### src/rtl/sort_chunk_feeder.sv
// Packs a serial record stream into 2^P_LOG-lane chunks for the merge sorting network,
// pads short final chunks with PAD_KEY, and issues chunks under credit control.
// Optional statistics outputs STAT_CHUNKS/STAT_PADS are enabled by defining SORT_FEEDER_STAT_EN.
module sort_chunk_feeder #(
  parameter int P_LOG = 4,
  parameter int DATW = 64,
  parameter int KEYW = 32,
  parameter int CREDITS = 4,
  parameter logic [KEYW-1:0] PAD_KEY = {KEYW{1'b1}},
  localparam int N = 1 << P_LOG,
  localparam int CW = $clog2(CREDITS + 1)
) (
  input  logic              CLK,
  input  logic              RST,
  input  logic [DATW-1:0]   DIN,
  input  logic              DIN_VALID,
  input  logic              DIN_LAST,
  output logic              DIN_READY,
  output logic [DATW*N-1:0] NET_DIN,
  output logic              NET_DINEN,
  output logic              CHUNK_LAST,
  input  logic              CRD_RET,
  output logic [CW-1:0]     CREDIT_CNT,
  output logic              BUSY,
  output logic              CRD_ERR
`ifdef SORT_FEEDER_STAT_EN
  ,
  output logic [31:0]       STAT_CHUNKS,
  output logic [31:0]       STAT_PADS
`endif
);

  typedef enum logic [1:0] {FILL, PAD, ISSUE} state_t;

  localparam logic [P_LOG-1:0] LAST_LANE = P_LOG'(N - 1);
  localparam logic [CW-1:0]    CRED_MAX  = CW'(CREDITS);
  localparam logic [DATW-1:0]  PAD_REC   = DATW'(PAD_KEY);

  state_t           state;
  logic [P_LOG-1:0] idx;
  logic             last_flag;
  logic             xfer;
  logic             issue;

  assign DIN_READY  = (state == FILL);
  assign xfer       = DIN_VALID & DIN_READY;
  // The issue pulse is taken straight from registered state so a chunk goes out
  // in the very cycle ISSUE is entered whenever a credit is available.
  assign issue      = (state == ISSUE) && (CREDIT_CNT != '0);
  assign NET_DINEN  = issue;
  assign CHUNK_LAST = issue & last_flag;
  assign BUSY       = (state != FILL) || (idx != '0);

  // NOTE: all state below is updated with non-blocking assignments so every
  // register samples the pre-edge values regardless of statement order.
  always_ff @(posedge CLK) begin
    if (RST) begin
      state     <= FILL;
      idx       <= '0;
      last_flag <= 1'b0;
      // NOTE: the lane register is reset deliberately; NET_DIN must read zero after reset.
      NET_DIN   <= '0;
    end else begin
      case (state)
        FILL: begin
          if (xfer) begin
            NET_DIN[DATW*int'(idx) +: DATW] <= DIN;
            idx <= idx + 1'b1;
            if (idx == LAST_LANE) begin
              state     <= ISSUE;
              last_flag <= DIN_LAST;
            end else if (DIN_LAST) begin
              state <= PAD;
            end
          end
        end
        PAD: begin
          for (int i = 0; i < N; i++) begin
            if (i >= int'(idx)) NET_DIN[DATW*i +: DATW] <= PAD_REC;
          end
          last_flag <= 1'b1;
          state     <= ISSUE;
        end
        ISSUE: begin
          if (issue) begin
            idx   <= '0;
            state <= FILL;
          end
        end
        default: state <= FILL;
      endcase
    end
  end

  // A return that would push the count past CREDITS is dropped and flagged.
  always_ff @(posedge CLK) begin
    if (RST) begin
      CREDIT_CNT <= CRED_MAX;
      CRD_ERR    <= 1'b0;
    end else begin
      case ({issue, CRD_RET})
        2'b10: CREDIT_CNT <= CREDIT_CNT - 1'b1;
        2'b01: begin
          if (CREDIT_CNT == CRED_MAX) CRD_ERR <= 1'b1;
          else CREDIT_CNT <= CREDIT_CNT + 1'b1;
        end
        default: ;
      endcase
    end
  end

`ifdef SORT_FEEDER_STAT_EN
  localparam logic [P_LOG:0] N_LANES = (P_LOG + 1)'(N);
  logic [P_LOG:0] pad_lanes;

  always_ff @(posedge CLK) begin
    if (RST) begin
      pad_lanes   <= '0;
      STAT_CHUNKS <= '0;
      STAT_PADS   <= '0;
    end else begin
      if (state == PAD) pad_lanes <= N_LANES - {1'b0, idx};
      else if (xfer && idx == LAST_LANE) pad_lanes <= '0;
      if (issue) begin
        STAT_CHUNKS <= STAT_CHUNKS + 32'd1;
        STAT_PADS   <= STAT_PADS + 32'(pad_lanes);
      end
    end
  end
`endif

endmodule

### config.mk
export PLATFORM = asap7
export DESIGN_NAME = sort_chunk_feeder
export DESIGN_NICKNAME = d
export VERILOG_FILES = /design/src/rtl/sort_chunk_feeder.sv
export SDC_FILE = /design/constraint.sdc
export NUM_CORES = 2
export LEC_CHECK = 0
export ABC_AREA = 1
export BUFFER_PORTS_ARGS = -buffer_cell BUFx4_ASAP7_75t_R
export CORE_MARGIN = 1.2
export CORE_UTILIZATION = 50
export CORNER = TC
export CTS_BUF_LIST = BUFx8_ASAP7_75t_R
export CTS_CLUSTER_DIAMETER = 40
export DETAILED_ROUTE_END_ITERATION = 12
export GPL_TIMING_DRIVEN = 0
export PLACE_DENSITY = 0.78
export SLEW_MARGIN = 25
export SYNTH_ARGS = -nofsm -noshare
export SYNTH_HDL_FRONTEND = slang
export SYNTH_SLANG_ARGS = --single-unit
### constraint.sdc
# times in ps, capacitances in fF
create_clock -name CLK -period 390 [get_ports CLK]
set_input_delay 39 -clock CLK [delete_from_list [all_inputs] [get_ports CLK]]
set_output_delay 39 -clock CLK [all_outputs]
set_load 2 [all_outputs]
==> summary.txt <==
Floorplan
  – Die footprint: 1697 um^2
  – Ports: 1101
  – Die Y: 41.19 um
  – Core box area: 1495 um^2
  – Chip width: 41.19 um
  – Site Rows: 143
  – Initial core utilization: 50.34%

Logic synthesis
  – Synth cell types: 28
  – Post-synthesis compound-gate area fraction: 28.03%
  – Mapped Cells: 6126
  – Synth top area cells: DFFHQNx1, AOI21x1, INVx1
  – Simple-Gate Fraction of Synth Area: 19.23%
  – Synth Register Bits: 1035
  – XOR/XNOR Fraction of Synth Area: 0.02131%
  – Yosys top cell by area: DFFHQNx1
  – Synthesized area: 752.5 um^2
  – Warnings from Yosys: 1
  – Area share of the largest cell type after synthesis: 40.11%
  – Largest family of logic cells by synthesized area: compound AO/OA/AOI/OAI gates
  – Post-synthesis sequential area ratio: 40.11%
  – Post-synthesis adder-cell area fraction: 0%
  – Synth async-reset ratio: 0%
  – Syn_area_per_cell: 0.1228 um^2
  – Synth Flop Type: DFFHQNx1
  – Syn Nets: 6195

Drt
  – M3 WL: 13.45 mm
  – Iteration-0 DRC Markers: 1297
  – Total iterations of the first detailed-routing run: 6
  – WL M4: 4.628 mm
  – WL/cell: 3.598 um
  – DRT antenna net count: 0
  – Routed M2 length: 9.001 mm
  – DRC: 0
  – Total wire length: 28.44 mm
  – Via count: 62.16k
  – Drt via density: 7.866

Timing
  – Fmax: 2.480 GHz
  – RSZ-0062 raised after global routing: true
  – Skew final: 4.905 ps
  – Actual slew at the worst max-slew pin: 175.1 ps
  – Slew HR: 45.29%
  – Fin. Hold Viols: 0
  – Final Slew Violations: 0
  – Smallest setup slack after layout: -13.28 ps
  – Final worst path period need: 403.3 ps
  – Final hold slack: 11.55 ps
  – Crit share post-route: 103.4%
  – Final Setup Violations: 6

Critical path
  – Critical Path, Cell by Cell: BUFx3 > INVx2 > NOR2x2 > BUFx4f > BUFx3 > NOR2x1 > INVx1 > NAND3x1 > AOI21x1
  – Slowest cell on crit path: NOR2x1
  – Top Family by Delay on Critical Path: buffers and inverters
  – WP data arrival: 504 ps
  – Critical Path RT: 491 ps
  – R2R setup slack: -13 ps
  – CP Depth: 9
  – R2R depth: 9
  – Critical Path Fanout Max: 10
  – FF-to-FF Start: state[1]$_SDFFE_PP0P_
  – Buf/Inv on CP: 5
  – CP max stage delay: 87 ps
  – Most frequent CP cell: BUFx3
  – R2R Path End: NET_DIN[271]$_SDFFE_PP0P_
  – CP startpoint kind: flop
  – CP startpoint: state[1]$_SDFFE_PP0P_
  – Critical Path End: NET_DIN[271]$_SDFFE_PP0P_
  – Worst Setup End Kind: flop
  – Crit Path Class: reg -> reg

Finish
  – Layout area overhead: 21.62%
  – Most common cell after layout, fill and taps aside: INVx1
  – Ant. Diodes: 0
  – Ratio of cells with drive above 1 in the final layout: 33.24%
  – Fin nets: 7516
  – Final Cell Area: 915.2 um^2
  – Fillers: 7736
  – Highest-count cells in the layout ignoring fill and taps: INVx1, BUFx4, DFFHQNx1, AOI21x1, BUFx2

GRT
  – First-pass GRT wire length: 38.33 mm
  – Pin count of the biggest net entering global routing: 20
  – GRT overflow: 0
  – Overall global routing resource usage: 19.40%
  – Number of global-route vias before repair: 53.26k

Clocking
  – CTS clk-pin slew, worst paths: 14 ps
  – Clock root cell: BUFx8
  – CTS Buffer Depth: 3
  – Clock Latency Late Sink: 107 ps
  – H-tree Lvls: 4
  – CTS tree: done
  – CTS sink count: 1035
  – CTS buffer count: 131

Outcome
  – Status: finished with violations
  – Violated checks: setup timing

Power and ir drop
  – Leak pwr: 0.9469 uW
  – Power Total: 7710 uW
  – VDD IR max: 4734 uV
  – PD cells: 8424 nW/um^2

Placement
  – Area after DPL: 872.0 um^2
  – RePlAce Congestion: 0.6329
  – Dpl hpwl: 22.54 mm
  – IO Port Bufs: 1068

Job
  – Max-cap violations: 0

Hold path
  – Tightest Hold Check Type: in -> reg
worst min-delay path by stage:
stage | startpoint | to | slack, ps | cells after the start
finish | CRD_RET | CREDIT_CNT[2]$_SDFFE_PP1P_ | 12 | 6
global route | DIN[44] | NET_DIN[108]$_SDFFE_PP0P_ | 2 | 4
floorplan | DIN_LAST | state[0]$_SDFFE_PP0P_ | 42 | 1
detailed placement | NET_DIN[838]$_SDFFE_PP0P_ | NET_DIN[838]$_SDFFE_PP0P_ | 53 | 1
CTS | DIN[44] | NET_DIN[108]$_SDFFE_PP0P_ | 0.03 | 4
global placement | NET_DIN[135]$_SDFFE_PP0P_ | NET_DIN[135]$_SDFFE_PP0P_ | 53 | 1
final cells by class:
class	count	area [um^2]	area share (%)
buffer	548	42.25	4.617
clock buffer	168	29.39	3.212
clock inverter	63	4.564	0.4986
inverter	1201	52.68	5.756
multi-input combinational	3341	356.1	38.91
sequential	1035	301.8	32.98
tap	358	10.44	1.141
timing repair buffer	1189	118.0	12.89
registers in the layout, indices dropped and copies added (netlist names):
signal,flops
CREDIT_CNT,3
NET_DIN,1024
idx,4
CRD_ERR,1
state,2
last_flag,1
Yosys cell counts, types with 2 or more instances:
cell type,n
AND2x2,264
NAND2x1,304
OAI21x1,411
BUFx4f,18
NOR2x2,4
AND4x1,22
OR3x1,140
AND3x1,122
INVx3,2
OA21x2,287
BUFx3,91
INVx2,5
AOI21x1,790
NAND2x2,7
BUFx4,5
AO21x1,397
INVx1,1194
AOI221x1,32
DFFHQNx1,1035
NOR2x1,290
BUFx2,435
NAND3x1,265
worst register-to-register path: stages (launching register included):
cell and delay, ps:
DFFHQNx1 49, BUFx3 29, INVx2 17, NOR2x2 23, BUFx4f 39, BUFx3 41, NOR2x1 95, INVx1 54
NAND3x1 35, AOI21x1 14
what timing repair did:
action / CTS / global route
resized for setup: 3 / 7
setup buffers: 1 / 2
gates cloned: 0 / 0
hold buffers: 118 / 0
pin swaps: 1 / 1
endpoints found under the setup margin: 30 / 171
hold endpoints to repair: 241 / 0
kinds of logic (layout without fill, tap and decap cells):
family	Yosys count	in the layout
flip-flops	1035	1035
AO/OA/AOI/OAI	1919	1919
XOR/XNOR	1	1
buffers and inverters	1750	3169
AND/OR/NAND/NOR	1421	1421
through the flow:
step / setup WS, ps / util (%) / setup TNS (ps) / std cells
floorplan: 75.83 / - / 0 / 6126
global placement: -6.347 / 58.33 / -82.09 / 7552
detailed placement: -6.216 / 58.33 / -77.23 / 7552
CTS: -7.222 / 61.19 / -12.82 / 7901
global route: -13.20 / 61.22 / -29.50 / 7903
finish: -13.28 / 61.22 / -30.94 / 7903
report_power, final:
part | internal, uW | total [uW] | switching, uW
combinational | 548 | 1560 | 1010
clock | 1490 | 2720 | 1230
sequential | 3370 | 3430 | 62.5
total | 5410 | 7710 | 2300
per-layer routing:
layer / track usage, % / part of all wire (%)
M2: 40.07 / 32
M3: 38.93 / 47
M4: 10.85 / 16
M5: 5.133 / 4.6
M6: 0.1734 / 0.19
M7: 0 / 0.018
Power figures use the tool's default switching activity.
